$ cat src/rtl/inst_loader_pkg.sv
// ----------------------------------------------------------------------------
// inst_loader_pkg
//   Shared definitions for the boot-time instruction loader: the instruction
//   word width, the loader FSM state encoding and a small helper that tells
//   whether a state still accepts bytes from the receiver.
// ----------------------------------------------------------------------------
package inst_loader_pkg;

    localparam int LDR_WIDTH = 32;

    typedef enum logic [1:0] {
        S_LEN  = 2'd0,
        S_LOAD = 2'd1,
        S_RUN  = 2'd2,
        S_ERR  = 2'd3
    } ldr_state_e;

    // Header and data phases both take bytes; RUN and ERR never do.
    function automatic logic ldr_accepts(input ldr_state_e s);
        return (s == S_LEN) || (s == S_LOAD);
    endfunction

endpackage

$ cat src/rtl/inst_loader_byte_assembler.sv
// ----------------------------------------------------------------------------
// inst_loader_byte_assembler
//   Packs accepted bytes MSB-first into a WIDTH-bit word with a 2-bit byte
//   counter. The same instance assembles the length header and every data
//   word.
// Ports
//   clk          in   system clock
//   rstn         in   synchronous active-low reset
//   clear_i      in   drop any partial word and restart at byte 0
//   in_valid_i   in   a byte is accepted this cycle
//   in_data_i    in   the accepted byte
//   word_o       out  shift register contents (a complete word while word_done_o=1)
//   word_done_o  out  one-cycle pulse in the cycle after the 4th byte is accepted
// ----------------------------------------------------------------------------
module inst_loader_byte_assembler #(
    parameter int WIDTH = 32
) (
    input  logic             clk,
    input  logic             rstn,
    input  logic             clear_i,
    input  logic             in_valid_i,
    input  logic [7:0]       in_data_i,
    output logic [WIDTH-1:0] word_o,
    output logic             word_done_o
);

    logic [WIDTH-1:0] word_q, word_d;
    logic [1:0]       cnt_q, cnt_d;
    logic             done_q, done_d;

    // The counter wraps 3->0 on its own, so the byte accepted in the same
    // cycle as word_done_o already lands as byte 0 of the next word.
    always_comb begin
        word_d = word_q;
        cnt_d  = cnt_q;
        done_d = 1'b0;
        if (clear_i) begin
            word_d = '0;
            cnt_d  = 2'd0;
        end else if (in_valid_i) begin
            word_d = {word_q[WIDTH-9:0], in_data_i};
            cnt_d  = cnt_q + 2'd1;
            done_d = (cnt_q == 2'd3);
        end
    end

    always_ff @(posedge clk) begin
        if (!rstn) begin
            word_q <= '0;
            cnt_q  <= 2'd0;
            done_q <= 1'b0;
        end else begin
            word_q <= word_d;
            cnt_q  <= cnt_d;
            done_q <= done_d;
        end
    end

    assign word_o      = word_q;
    assign word_done_o = done_q;

endmodule

$ cat src/rtl/inst_loader.sv
// ----------------------------------------------------------------------------
// inst_loader
//   Boot-time program loader in front of the core's instruction port. Reads a
//   4-byte big-endian word count, then that many 32-bit big-endian words, and
//   writes them to instruction memory at word addresses 0,1,2,... The core is
//   held in reset until the last word has been written.
// Ports
//   clk           in   system clock
//   rstn          in   synchronous active-low reset
//   rx_data       in   received byte
//   rx_valid      in   rx_data valid
//   rx_ready      out  loader accepts a byte (transfer on rx_valid && rx_ready)
//   imem_we       out  imem write strobe, one cycle per word
//   imem_waddr    out  imem word address
//   imem_wdata    out  imem write data
//   core_rstn     out  core reset, active-low; released once loading is done
//   loaded_words  out  number of words written so far
//   busy          out  loader is reading the header or data
//   err           out  sticky: header count exceeds imem capacity
// ----------------------------------------------------------------------------
module inst_loader
    import inst_loader_pkg::*;
#(
    parameter int WIDTH  = LDR_WIDTH,
    parameter int ADDR_W = 14
) (
    input  logic              clk,
    input  logic              rstn,
    input  logic [7:0]        rx_data,
    input  logic              rx_valid,
    output logic              rx_ready,
    output logic              imem_we,
    output logic [ADDR_W-1:0] imem_waddr,
    output logic [WIDTH-1:0]  imem_wdata,
    output logic              core_rstn,
    output logic [31:0]       loaded_words,
    output logic              busy,
    output logic              err
);

    // 33 bits so that a capacity of 2**32 words would still compare correctly.
    localparam logic [32:0] CAPACITY = 33'(1) << ADDR_W;

    ldr_state_e        state_q;
    logic [31:0]       len_q;
    logic              rx_ready_q;
    logic              imem_we_q;
    logic [ADDR_W-1:0] imem_waddr_q;
    logic [WIDTH-1:0]  imem_wdata_q;
    logic              core_rstn_q;
    logic [31:0]       loaded_words_q;
    logic [31:0]       loaded_words_d;
    logic              busy_q;
    logic              err_q;

    logic              asm_accept;
    logic              asm_clear;
    logic [WIDTH-1:0]  asm_word;
    logic              asm_done;
    logic              len_too_big;

    assign asm_accept     = rx_valid && rx_ready_q;
    assign asm_clear      = !ldr_accepts(state_q);
    assign loaded_words_d = loaded_words_q + 32'd1;
    assign len_too_big    = ({1'b0, asm_word[31:0]} > CAPACITY);

    inst_loader_byte_assembler #(
        .WIDTH (WIDTH)
    ) u_assembler (
        .clk         (clk),
        .rstn        (rstn),
        .clear_i     (asm_clear),
        .in_valid_i  (asm_accept),
        .in_data_i   (rx_data),
        .word_o      (asm_word),
        .word_done_o (asm_done)
    );

    // All outputs are registered. rx_ready/busy are loaded with the value that
    // matches the state being entered, so they follow the state with no lag.
    // A data word is written the cycle after its 4th byte, using the old
    // loaded_words as the address.
    always_ff @(posedge clk) begin
        if (!rstn) begin
            state_q        <= S_LEN;
            len_q          <= '0;
            rx_ready_q     <= 1'b0;
            imem_we_q      <= 1'b0;
            imem_waddr_q   <= '0;
            imem_wdata_q   <= '0;
            core_rstn_q    <= 1'b0;
            loaded_words_q <= '0;
            busy_q         <= 1'b0;
            err_q          <= 1'b0;
        end else begin
            imem_we_q <= 1'b0;
            case (state_q)
                S_LEN: begin
                    rx_ready_q <= 1'b1;
                    busy_q     <= 1'b1;
                    if (asm_done) begin
                        len_q <= asm_word[31:0];
                        if (asm_word[31:0] == 32'd0) begin
                            // Nothing to load: release the core straight away.
                            state_q     <= S_RUN;
                            core_rstn_q <= 1'b1;
                            rx_ready_q  <= 1'b0;
                            busy_q      <= 1'b0;
                        end else if (len_too_big) begin
                            state_q    <= S_ERR;
                            err_q      <= 1'b1;
                            rx_ready_q <= 1'b0;
                            busy_q     <= 1'b0;
                        end else begin
                            state_q <= S_LOAD;
                        end
                    end
                end
                S_LOAD: begin
                    rx_ready_q <= 1'b1;
                    busy_q     <= 1'b1;
                    if (asm_done) begin
                        imem_we_q      <= 1'b1;
                        imem_waddr_q   <= loaded_words_q[ADDR_W-1:0];
                        imem_wdata_q   <= asm_word;
                        loaded_words_q <= loaded_words_d;
                        if (loaded_words_d == len_q) begin
                            state_q    <= S_RUN;
                            rx_ready_q <= 1'b0;
                            busy_q     <= 1'b0;
                        end
                    end
                end
                S_RUN: begin
                    // Reached here from the last write, so core_rstn rises
                    // one cycle after the final imem_we pulse.
                    rx_ready_q  <= 1'b0;
                    busy_q      <= 1'b0;
                    core_rstn_q <= 1'b1;
                end
                S_ERR: begin
                    rx_ready_q  <= 1'b0;
                    busy_q      <= 1'b0;
                    core_rstn_q <= 1'b0;
                    err_q       <= 1'b1;
                end
                default: begin
                    state_q <= S_LEN;
                end
            endcase
        end
    end

    assign rx_ready     = rx_ready_q;
    assign imem_we      = imem_we_q;
    assign imem_waddr   = imem_waddr_q;
    assign imem_wdata   = imem_wdata_q;
    assign core_rstn    = core_rstn_q;
    assign loaded_words = loaded_words_q;
    assign busy         = busy_q;
    assign err          = err_q;

endmodule

$ cat config.mk
export PLATFORM = ihp-sg13g2
export DESIGN_NAME = inst_loader
export DESIGN_NICKNAME = d
export VERILOG_FILES = /design/src/rtl/inst_loader_pkg.sv /design/src/rtl/inst_loader_byte_assembler.sv /design/src/rtl/inst_loader.sv
export SDC_FILE = /design/constraint.sdc
export NUM_CORES = 1
export LEC_CHECK = 0
export ABC_AREA = 1
export ABC_CLOCK_PERIOD_IN_PS = 3850
export BUFFER_PORTS_ARGS = -buffer_cell sg13g2_buf_2
export CAP_MARGIN = 20
export CORE_AREA = 30 30 209 168
export CTS_CLUSTER_SIZE = 7
export DETAILED_ROUTE_END_ITERATION = 16
export DIE_AREA = 0 0 239 198
export PLACE_DENSITY_LB_ADDON = 0.05
export SYNTH_ARGS = -nofsm -noshare
export SYNTH_HDL_FRONTEND = slang
export SYNTH_SLANG_ARGS = --single-unit
export TNS_END_PERCENT = 20
$ cat constraint.sdc
create_clock -name clk -period 3.85 [get_ports clk]
set_input_delay 0.385 -clock clk [delete_from_list [all_inputs] [get_ports clk]]
set_output_delay 0.385 -clock clk [all_outputs]
set_load 0.02 [all_outputs]
-- Word level (Yosys, flattened, before mapping)
Index checks and enable logic that the tools add are counted.
- input bits: 11
- memories: 0
- bits in writable memories: 0
- memory bits (read-only): 0
- latch bits: 0
- output and inout bits: 83
- bits in registers: 151
- multiply operators: 0
- add/subtract/negate cells: 2
- eq/ne operators: 11
- reductions and logical operators: 16
- shift-type cells: 0
- order comparisons: 1
- bitwise operators: 0
- multiplexer cells: 20
- div/mod/pow operators: 0
- operators with widths (operator ; number):
    adder 32 x 1 -> 32 bit (second input constant) ; 1
    == test 32 bit ; 1
    greater-than comparator 32 x 15 -> 1 bit (second input constant) ; 1
    logical NOT 32 bit ; 1
    two-way mux 1 bit ; 11
    two-way mux 2 bit ; 5
    != test 2 x 1 -> 1 bit (second input constant) ; 4
    AND reduction 2 bit ; 4
    AND reduction 4 bit ; 2
    == test 2 bit (second input constant) ; 3
    one-hot mux 1 bit (3 select lines) ; 2
    AND reduction 3 bit ; 2
    != test 2 bit (second input constant) ; 2
    one-hot mux 2 bit (2 select lines) ; 1
    nonzero test 2 bit ; 2
    nonzero test 3 bit ; 1
    adder 2 x 1 -> 2 bit (second input constant) ; 1
    == test 2 x 1 -> 1 bit (second input constant) ; 1
    logical NOT 2 bit ; 1
    one-hot mux 1 bit (2 select lines) ; 1
    OR reduction 2 bit ; 1
    logical AND 1 bit ; 1
    logical OR 1 bit ; 1

-- Depth between registers and ports, before layout
Gate-level depths: netlist of the first run.
- depth after elaboration: 5
- depth in mapped cells: 22
- depth with buffers taken out: 21

-- Hierarchy
A second synthesis of the first run with hierarchy kept.
- cells, all modules: 804
- area, all modules: 13404.7 µm²
- by module, submodules not included (module ; area each (µm²) ; cells an instance ; instances):
    inst_loader ; 10436.4 ; 650 ; 1
    inst_loader_byte_assembler ; 2968.4 ; 154 ; 1

-- Worst setup path before layout of the first run
Ideal clock, no wire load.
- path type: register to register
- from: register loaded_words_q[0] (netlist: loaded_words[0])
- to: register state_q[1]
- arrival time: 2.049 ns
- period minus slack after synthesis: 2.168 ns
- stages on the path, launching flop included: 18
- data required time: 3.732 ns
- buffers on the path: 1
- library setup time: 0.118 ns
- slack: 1.682 ns
- path through: dfrbpq_1 > buf_16 > nand2_2 > nor3_2 > nand4_1 > nor3_2 > nand4_1 > nor3_2 > nand3_1 > nor3_1 > nand3_1 > nand2_1 > nand2_2 > xnor2_1 > nor2_2 > nand2_2 > nand2_2 > and3_1
- cells in the longest elaborated chain, start to end: 4
- ends and longest elaborated chain (what ; line ; RTL):
    start: declaration ; inst_loader.sv:51 ; logic [31:0] loaded_words_q;
    start signal: assignment ; inst_loader.sv:126 ; loaded_words_q <= loaded_words_d;
    adder 32 x 1 -> 32 bit ; inst_loader.sv:64 ; assign loaded_words_d = loaded_words_q + 32'd1;
    == test 32 bit ; inst_loader.sv:127 ; if (loaded_words_d == len_q) begin
    != test 2 x 1 -> 1 bit (no line) ; -- ;
    AND reduction 4 bit (no line) ; -- ;
    end signal: assignment ; inst_loader.sv:85 ; state_q <= S_LEN;
    end signal: assignment ; inst_loader.sv:128 ; state_q <= S_RUN;
    end signal: assignment ; inst_loader.sv:148 ; state_q <= S_LEN;
    end: declaration ; inst_loader.sv:44 ; ldr_state_e state_q;
Every way passes these cells.
A chain may end at the register's enable or synchronous reset.

-- Worst setup path in the final report of the first run
- from: register loaded_words_q[1] (netlist: loaded_words[1])
- to: register state_q[0]
Same word-level chain as after synthesis.

==> flow_metrics.tcl, run 1 <==
set metrics [dict create \
    final_cell_mix "151 x dfrbpq_1, 151 x tiehi, 149 x a21oi_1" \
    p_int_mw 3.413 \
    yosys_warnings 1 \
    postCtsSetupRepairBufs 0 \
    startpoint_type "register" \
    violations "max-fanout violations" \
    grt_start_max_net_pins 17 \
    worstMarginPinSlew_ps 297.8 \
    arrival_ps 2740 \
    cts_hold_buffers 0 \
    swShare 0.1565 \
    grt_pass1_wl_um 40410 \
    drtIter0Drc 275 \
    hp-class "input pin to register" \
    clk_latency_ps 380 \
    p_total_mw 4.047 \
    start_util 0.5359 \
    worstPathCellList "nand3_1 -> nor3_2 -> nand4_1 -> nor3_1 -> nand4_1 -> nor3_1 -> xnor2_1 -> xnor2_1 -> nor2_1 -> nand2_1 -> nor2_1 -> nor2b_2 -> nand3_1 -> nand2_1 -> a21oi_2" \
    cts-root-buf "buf_8" \
    clockBufferDepth 3 \
    slowest_delay_ps 260 \
    r2r_setup_slack_ps 1350 \
    p_leak_nw 576.7 \
    wl_per_cell_um 23.25 \
    yosysSeqAreaShare 0.5681 \
    dr.pass1.iters 4 \
    nets 1123 \
    r2r_start "loaded_words[1]" \
    ys.flop_type "dfrbpq_1" \
    ant_nets 0 \
    synth_top_area_share 0.5681 \
    via_count 5989 \
    placementRows 36 \
    ys_top_cells_by_area "dfrbpq_1 57%, a21oi_1 10%, o21ai_1 10%" \
    ys_ff_latch 151 \
    max_freq_mhz 400.8 \
    period_share 0.6481 \
    fin_tns_setup_ps 0 \
    gp_congestion 0.5064 \
    drv_cap 0 \
    vias_per_cell 5.352 \
    synth_area_um2 13020 \
    endpoint_kind "register" \
    dieArea_um2 47320 \
    crit_start "loaded_words[1]" \
    path_class "register to register" \
    outcome "finished, violations left" \
    seq_area_um2 7397 \
    cts_sinks 151 \
    drive_gt1_frac 0.1439 \
    p_comb_frac 0.022 \
    grt_overflow 0 \
    synthToLayoutAreaGrowth_pct 27.46 \
    grtUsageTotal 0.07387 \
    syn_area_per_cell_um2 16.28 \
    rsz0062_at_grt "no" \
    io_buffer_count 93 \
    cp_top_family "simple AND/OR/NAND/NOR gates" \
    synthCells 800 \
    die-height_um 198 \
    clock_power_share 0.442 \
    antenna_found_initial 0 \
    hpwl_um 20490 \
    slew_viol_final 0 \
    antennaDiodeCount 0 \
    crit_fanout 6 \
    maxSlewHeadroom 0.8812 \
    drv_fanout 1 \
    wirelength_um 26020 \
    holdCritStartpoint "rx_data[0]" \
    cts_tree "built" \
    io_pins 94 \
    htreeDepth 5 \
    finalSetupViolations 0 \
    cts_resized 0 \
    final_hold_viol_count 0 \
    nWellTaps 0 \
    clk_pin_slew_ps 30 \
    finalClockSkew_ps 9.105 \
    route.detailed.drc 0 \
    die_width_um 239 \
    fin_ws_ps 1355 \
    seqPwrFrac 0.536 \
    p_sw_mw 0.6332 \
    synth_top_area_cell "dfrbpq_1" \
    crit_required_ps 4100 \
    crit_path_top_delay_cell "nand4_1" \
    grt_pass1_vias 6132 \
    p_per_area_nw_per_um2 243.8 \
    nFillCells 1197 \
    pre_cts_ws_ps 1359 \
    final.min_clock_period_ps 2495 \
    vdd_drop_max_mv 6.455 \
    core_um2 24300 \
    path_buf_inv 0 \
    synth_cell_types 24 \
    multi_input_area_um2 4663 \
    cts_buffers 49 \
]
[per-layer routing]
metal   vias to the layer above  routed length [µm]  global-route usage
Metal1                     3295                   -                   -
Metal5                        -                  40                   0
Metal3                       51               12700              0.1334
Metal2                     2641               12960              0.1651
Metal4                        2                 319                   0
[power by group through the flow]
stage                     clock network (mW)  logic, mW  registers [mW]
final                                   1.79     0.0907            2.17
after global routing                    1.88      0.104            2.17
after CTS                               1.80     0.0878            2.17
after detailed placement                   0     0.0873            2.19
after global placement                     0     0.0863            2.19
after floorplan                            0     0.0617            2.18
[kinds of logic (layout without fill, tap and decap cells)]
kind of cell,Yosys count,count (layout),synth area share
DFF,151,151,0.5681
AOI/OAI and AO/OA,297,297,0.2073
buffers and inverters,151,320,0.07329
other,1,151,0.0005573
and+or+nand+nor,164,164,0.1106
xor gates and xnor gates,36,36,0.04013
[Yosys cell counts, types with 5 or more instances]
cell and number:
a21oi_1 149, buf_1 49, dfrbpq_1 151, inv_1 100, nand2_1 62, nand2_2 8
nand2b_1 5, nand3_1 26, nand4_1 10, nor2_1 21, nor3_1 12, nor3_2 5
nor4_1 6, o21ai_1 147, xnor2_1 36
[sequential cells by signal, indices dropped and copies added (netlist names)]
name	count
imem_wdata	32
err	1
state_q	2
loaded_words	32
core_rstn	1
busy	1
imem_we	1
u_assembler.word_done_o	1
u_assembler.word_o	32
imem_waddr	14
u_assembler.cnt_q	2
len_q	32
[path summary, 6_finish.rpt]
check                             to  cells past startpoint
min            u_assembler.word_o[0]                      3
max reg2reg               state_q[0]                     15
max                       state_q[0]                     15
min reg2reg  u_assembler.word_done_o                      2
[worst min-delay path, delay by kind of cell]
family,cells,cell delay (ps)
compound gates,1,50
buf+inv,2,90
[through the flow]
stage | utilization | instance area, µm² | std cells | hold WS, ps
after floorplan | - | 14110 | 950 | 269.2
after global placement | 0.6192 | 15050 | 1061 | 279.4
after detailed placement | 0.6192 | 15050 | 1061 | 283.6
after CTS | 0.6831 | 16600 | 1119 | 160.5
after global routing | 0.6831 | 16600 | 1119 | 158.2
final | 0.6831 | 16600 | 1119 | 182.1
[layout make-up]
cell class,instances,area share
Sequential cell,151,0.4457
Inverter,100,0.03279
Timing Repair Buffer,162,0.08100
Clock inverter,9,0.002951
Multi-Input combinational cell,497,0.2809
Clock buffer,49,0.09062
Tie cell,151,0.06603
No activity file was read; power rests on OpenSTA's default activity.
==> run 2, diff against run 1 <==
ABC_CLOCK_PERIOD_IN_PS = 2600   (was 3850)
clock period = 2.6 ns   (was 3.85 ns; I/O delays follow)
==> run 2 against run 1 <==
Net effect: the run still ends with max-fanout violations unresolved; critical path type unchanged; global-route usage barely moved; clock skew fell by 3.5 ps; critical endpoint unchanged; final cell count rose by 0.45%; clock-buffer cell count did not move; worst setup slack got worse by 1100 ps; die area did not move; worst hold slack got worse by 120 ps; fmax rose by 4.4%; total power rose by 48%; critical path depth did not move; utilization rose by 0.18 points.
==> flow_metrics.tcl, run 2 (same netlist as run 1, synthesis figures left out) <==
set metrics [dict create \
    grt_overflow 0 \
    hp-class "input pin to register" \
    htreeDepth 5 \
    cts_hold_buffers 0 \
    grt_start_max_net_pins 17 \
    ant_nets 0 \
    route.detailed.drc 0 \
    dr.pass1.iters 4 \
    violations "max-fanout violations" \
    grt_pass1_wl_um 40270 \
    cts_buffers 49 \
    hold_path_depth 3 \
    maxSlewHeadroom 0.7763 \
    arrival_ps 2630 \
    p_leak_nw 572.0 \
    wirelength_um 26430 \
    cts_resized 0 \
    vias_per_cell 5.300 \
    slew_viol_final 0 \
    vdd_drop_max_mv 3.985 \
    fin_tns_setup_ps 0 \
    clk_latency_ps 370 \
    synthToLayoutAreaGrowth_pct 27.80 \
    finalClockSkew_ps 5.623 \
    start_util 0.5359 \
    placed_area_um2 15050 \
    crit_fanout 6 \
    worstPathCellList "nand3_1 -> nor3_2 -> nand4_1 -> nor3_1 -> nand4_1 -> nor3_1 -> xnor2_1 -> xnor2_1 -> nor2_1 -> nand2_1 -> nor2_1 -> nor2b_2 -> nand3_1 -> nand2_1 -> a21oi_2" \
    r2r_start "loaded_words[1]" \
    clockBufferDepth 3 \
    final_cell_mix "151 x dfrbpq_1, 151 x tiehi, 149 x a21oi_1" \
    die-height_um 198 \
    hpwl_um 20900 \
    max_freq_mhz 418.5 \
    placementRows 36 \
    drv_fanout 1 \
    grt_pass1_vias 6115 \
    path_class "register to register" \
    via_count 5957 \
    gp_congestion 0.5092 \
    wl_per_cell_um 23.51 \
    path_buf_inv 0 \
    slowest_delay_ps 260 \
    rr_worst_depth 15 \
    period_share 0.9190 \
    antennaDiodeCount 0 \
    cts-root-buf "buf_8" \
    outcome "finished, violations left" \
    crit_start "loaded_words[1]" \
    clk_pin_slew_ps 30 \
    io_pins 94 \
    final.min_clock_period_ps 2389 \
    drv_cap 0 \
    holdPathEnd "u_assembler.word_o[7]" \
    antenna_found_initial 0 \
    nets 1128 \
    core_um2 24300 \
    finalSetupViolations 0 \
    crit_required_ps 2850 \
    die_width_um 239 \
    nFillCells 1204 \
    postCtsSetupRepairBufs 0 \
    startpoint_type "register" \
    drtIter0Drc 222 \
    grtUsageTotal 0.07405 \
    crit_path_top_delay_cell "nand4_1" \
    final_hold_viol_count 0 \
    drive_gt1_frac 0.1468 \
    p_per_area_nw_per_um2 359.3 \
    nWellTaps 0 \
    r2r_setup_slack_ps 210 \
    cts_sinks 151 \
    endpoint_kind "register" \
    holdCritStartpoint "rx_data[7]" \
    fin_area_um2 16640 \
    rr_endpoint "state_q[0]" \
    dieArea_um2 47320 \
    io_buffer_count 93 \
    cts_tree "built" \
    cp_top_family "simple AND/OR/NAND/NOR gates" \
    worstMarginPinSlew_ps 560.8 \
]
==> run 2: changes by cell type in the layout (fill, tap and decap cells not counted) <==
cell and delta:
buf_2 +4, buf_1 +1
==> run 2: how the worst max path moves through the flow <==
stage                 endpoint  slack, ps  cells past startpoint
finish              state_q[0]        210                     15
global route        state_q[0]        -20                     15
CTS                 state_q[1]        170                     15
detailed placement  state_q[0]        200                     15
global placement    state_q[0]        290                     15
floorplan           state_q[1]        430                     17
==> run 2: cell type report <==
| cell class | instances | area (µm²) | area share |
|---|---|---|---|
| sequential | 151 | 7397 | 0.4445 |
| tie | 151 | 1096 | 0.06585 |
| inverter | 100 | 544.3 | 0.03271 |
| clock buffer | 49 | 1504 | 0.09038 |
| multi-input combinational | 497 | 4663 | 0.2802 |
| clock inverter | 9 | 48.99 | 0.002944 |
| timing repair buffer | 167 | 1388 | 0.08341 |
==> run 2: tightest hold or removal path, delay by kind of cell <==
| family | cells | cell delay, ps |
|---|---|---|
| buf+inv | 2 | 90 |
| compound gates | 1 | 50 |
==> run 2: through the flow <==
stage | hold slack [ps] | power (mW) | worst slack, ps | util | std cells
2_1_floorplan | 269.2 | 3.318 | 432.5 | - | 950
6_report | 67.00 | 5.980 | 210.5 | 0.6849 | 1124
5_1_grt | 46.04 | 6.133 | -16.74 | 0.6849 | 1124
3_5_place_dp | 287.5 | 3.364 | 198.3 | 0.6194 | 1061
3_3_place_gp | 278.3 | 3.363 | 286.2 | 0.6194 | 1061
4_1_cts | 43.93 | 6.001 | 171.5 | 0.6833 | 1119
==> run 2: where the power goes <==
group | internal, mW | total (mW) | switching, mW
Clock | 1.83 | 2.64 | 0.803
Combinational | 0.0320 | 0.133 | 0.101
Sequential | 3.19 | 3.21 | 0.0208
Total | 5.05 | 5.98 | 0.925
==> run 2: per-layer routing <==
layer / wire [µm] / GRT usage
Metal2: 13300 / 0.1691
Metal3: 12790 / 0.1310
Metal4: 332 / 0
Metal5: 0 / 0
==> run 3, diff against run 2 <==
RECOVER_POWER = 100   (was unset)
==> run 3 against run 2 <==
Net effect: the run still ends with max-fanout violations unresolved; critical path depth is the same; clock skew barely moved; sequential share of layout area rose by 0.43 points; register-to-register slack better by 20 ps; design area shrank 0.96%; first-iteration DRC count increased by 5.0%; sequential power hardly changed; worst hold slack better by 2.3 ps; largest power group unchanged; highest routed layer is now Metal5.
==> flow_metrics.tcl, run 3 (same netlist as run 1, synthesis figures left out) <==
set metrics [dict create \
    cts_sinks 151 \
    path_class "register to register" \
    io_buffer_count 93 \
    final_hold_viol_count 0 \
    worstPathCellList "nand3_1 -> nor3_2 -> nand4_1 -> nor3_1 -> nand4_1 -> nor3_1 -> xnor2_1 -> xnor2_1 -> nor2_1 -> nand2_1 -> nor2_1 -> nor2b_2 -> nand3_1 -> nand2_1 -> a21oi_2" \
    clockBufferDepth 3 \
    seqPwrFrac 0.537 \
    slowest_delay_ps 260 \
    antennaDiodeCount 0 \
    stdcell_count 1124 \
    final.min_clock_period_ps 2374 \
    wl_per_cell_um 23.43 \
    nets 1128 \
    period_share 0.9129 \
    fin_tns_setup_ps 0 \
    dr.pass1.iters 4 \
    grt_start_max_net_pins 17 \
    placementRows 36 \
    cts-root-buf "buf_8" \
    drtIter0Drc 233 \
    p_comb_frac 0.022 \
    cts_buffers 49 \
    nWellTaps 0 \
    grt_overflow 0 \
    pre_cts_ws_ps 198.3 \
    placed_area_um2 15050 \
    ant_nets 0 \
    die_width_um 239 \
    cts_tree "built" \
    drv_fanout 1 \
    slew_viol_final 0 \
    p_int_mw 5.053 \
    io_pins 94 \
    vias_per_cell 5.338 \
    finalClockSkew_ps 5.738 \
    hpwl_um 20900 \
    arrival_ps 2620 \
    cp_top_family "simple AND/OR/NAND/NOR gates" \
    start_util 0.5359 \
    nFillCells 1241 \
    dieArea_um2 47320 \
    p_per_area_nw_per_um2 362.7 \
    worstMarginPinSlew_ps 553.2 \
    maxSlewHeadroom 0.7794 \
    via_count 6000 \
    drv_cap 0 \
    p_leak_nw 570.3 \
    fin_area_um2 16480 \
    crit_path_top_delay_cell "nand4_1" \
    drive_gt1_frac 0.06940 \
    clk_pin_slew_ps 30 \
    hp-class "input pin to register" \
    fin_ws_ps 226.4 \
    htreeDepth 5 \
    startpoint_type "register" \
    synthToLayoutAreaGrowth_pct 26.57 \
    endpoint_kind "register" \
    die-height_um 198 \
    finalHoldWorstSlack_ps 69.32 \
    mostFrequentLayoutCell "buf_1" \
    p_total_mw 5.977 \
    violations "max-fanout violations" \
    grt_pass1_vias 6115 \
    utilization 0.6783 \
    core_um2 24300 \
    crit_fanout 6 \
    route.detailed.drc 0 \
    grt_pass1_wl_um 40270 \
    finalSetupViolations 0 \
    wirelength_um 26340 \
    outcome "finished, violations left" \
    place_inst 1061 \
    swShare 0.1545 \
    final_cell_mix "156 x buf_1, 151 x dfrbpq_1, 151 x tiehi" \
    grtUsageTotal 0.07405 \
    gp_congestion 0.5092 \
    antenna_found_initial 0 \
    max_freq_mhz 421.3 \
    postCtsSetupRepairBufs 0 \
    crit_required_ps 2840 \
    cts_hold_buffers 0 \
    vdd_drop_max_mv 4.353 \
    cts_resized 0 \
    clk_latency_ps 370 \
    path_buf_inv 0 \
    p_sw_mw 0.9237 \
    clock_power_share 0.441 \
]
## run 3: changes by cell type in the layout (fill, tap and decap cells not counted)
cell | before | now
buf_2 | 97 | 11
nor2_2 | 2 | 1
buf_1 | 70 | 156
nor2_1 | 21 | 22
## run 3: worst paths after layout
| check | cells after the start | slack (ps) | to | from |
|---|---|---|---|---|
| setup / recovery | 15 | 230 | state_q[0] | loaded_words[1] |
| hold / removal | 3 | 70 | u_assembler.word_o[7] | rx_data[7] |
| setup reg to reg | 15 | 230 | state_q[0] | loaded_words[1] |
| hold reg to reg | 2 | 290 | u_assembler.cnt_q[1] | u_assembler.cnt_q[1] |
## run 3: power by group through the flow
stage	sequential (mW)	combinational (mW)	clock, mW
floorplan	3.23	0.0913	0
global placement	3.24	0.127	0
detailed placement	3.24	0.128	0
CTS	3.21	0.130	2.66
global route	3.21	0.152	2.77
finish	3.21	0.133	2.63
## run 3: layout make-up
type                    instances  area, µm²  area share
inverters                     100      544.3     0.03303
flip-flops and latches        151       7397      0.4488
repair buffers                167       1232     0.07475
clock inverters                 9      48.99    0.002972
multi-input cells             497       4659      0.2827
clock buffers                  49       1504     0.09126
tie cells                     151       1096     0.06649
## run 3: tightest hold or removal path: cells and delay by family
kind / cells / cell delay, ps
buffers and inverters: 2 / 90
AOI/OAI and AO/OA: 1 / 50
## run 3: routing by layer
metal   up-vias  wire [µm]  GRT usage
Metal1     3310          -          -
Metal2     2599      13080     0.1691
Metal3       89      12780     0.1310
Metal4        2        438          0
Metal5        -         37          0
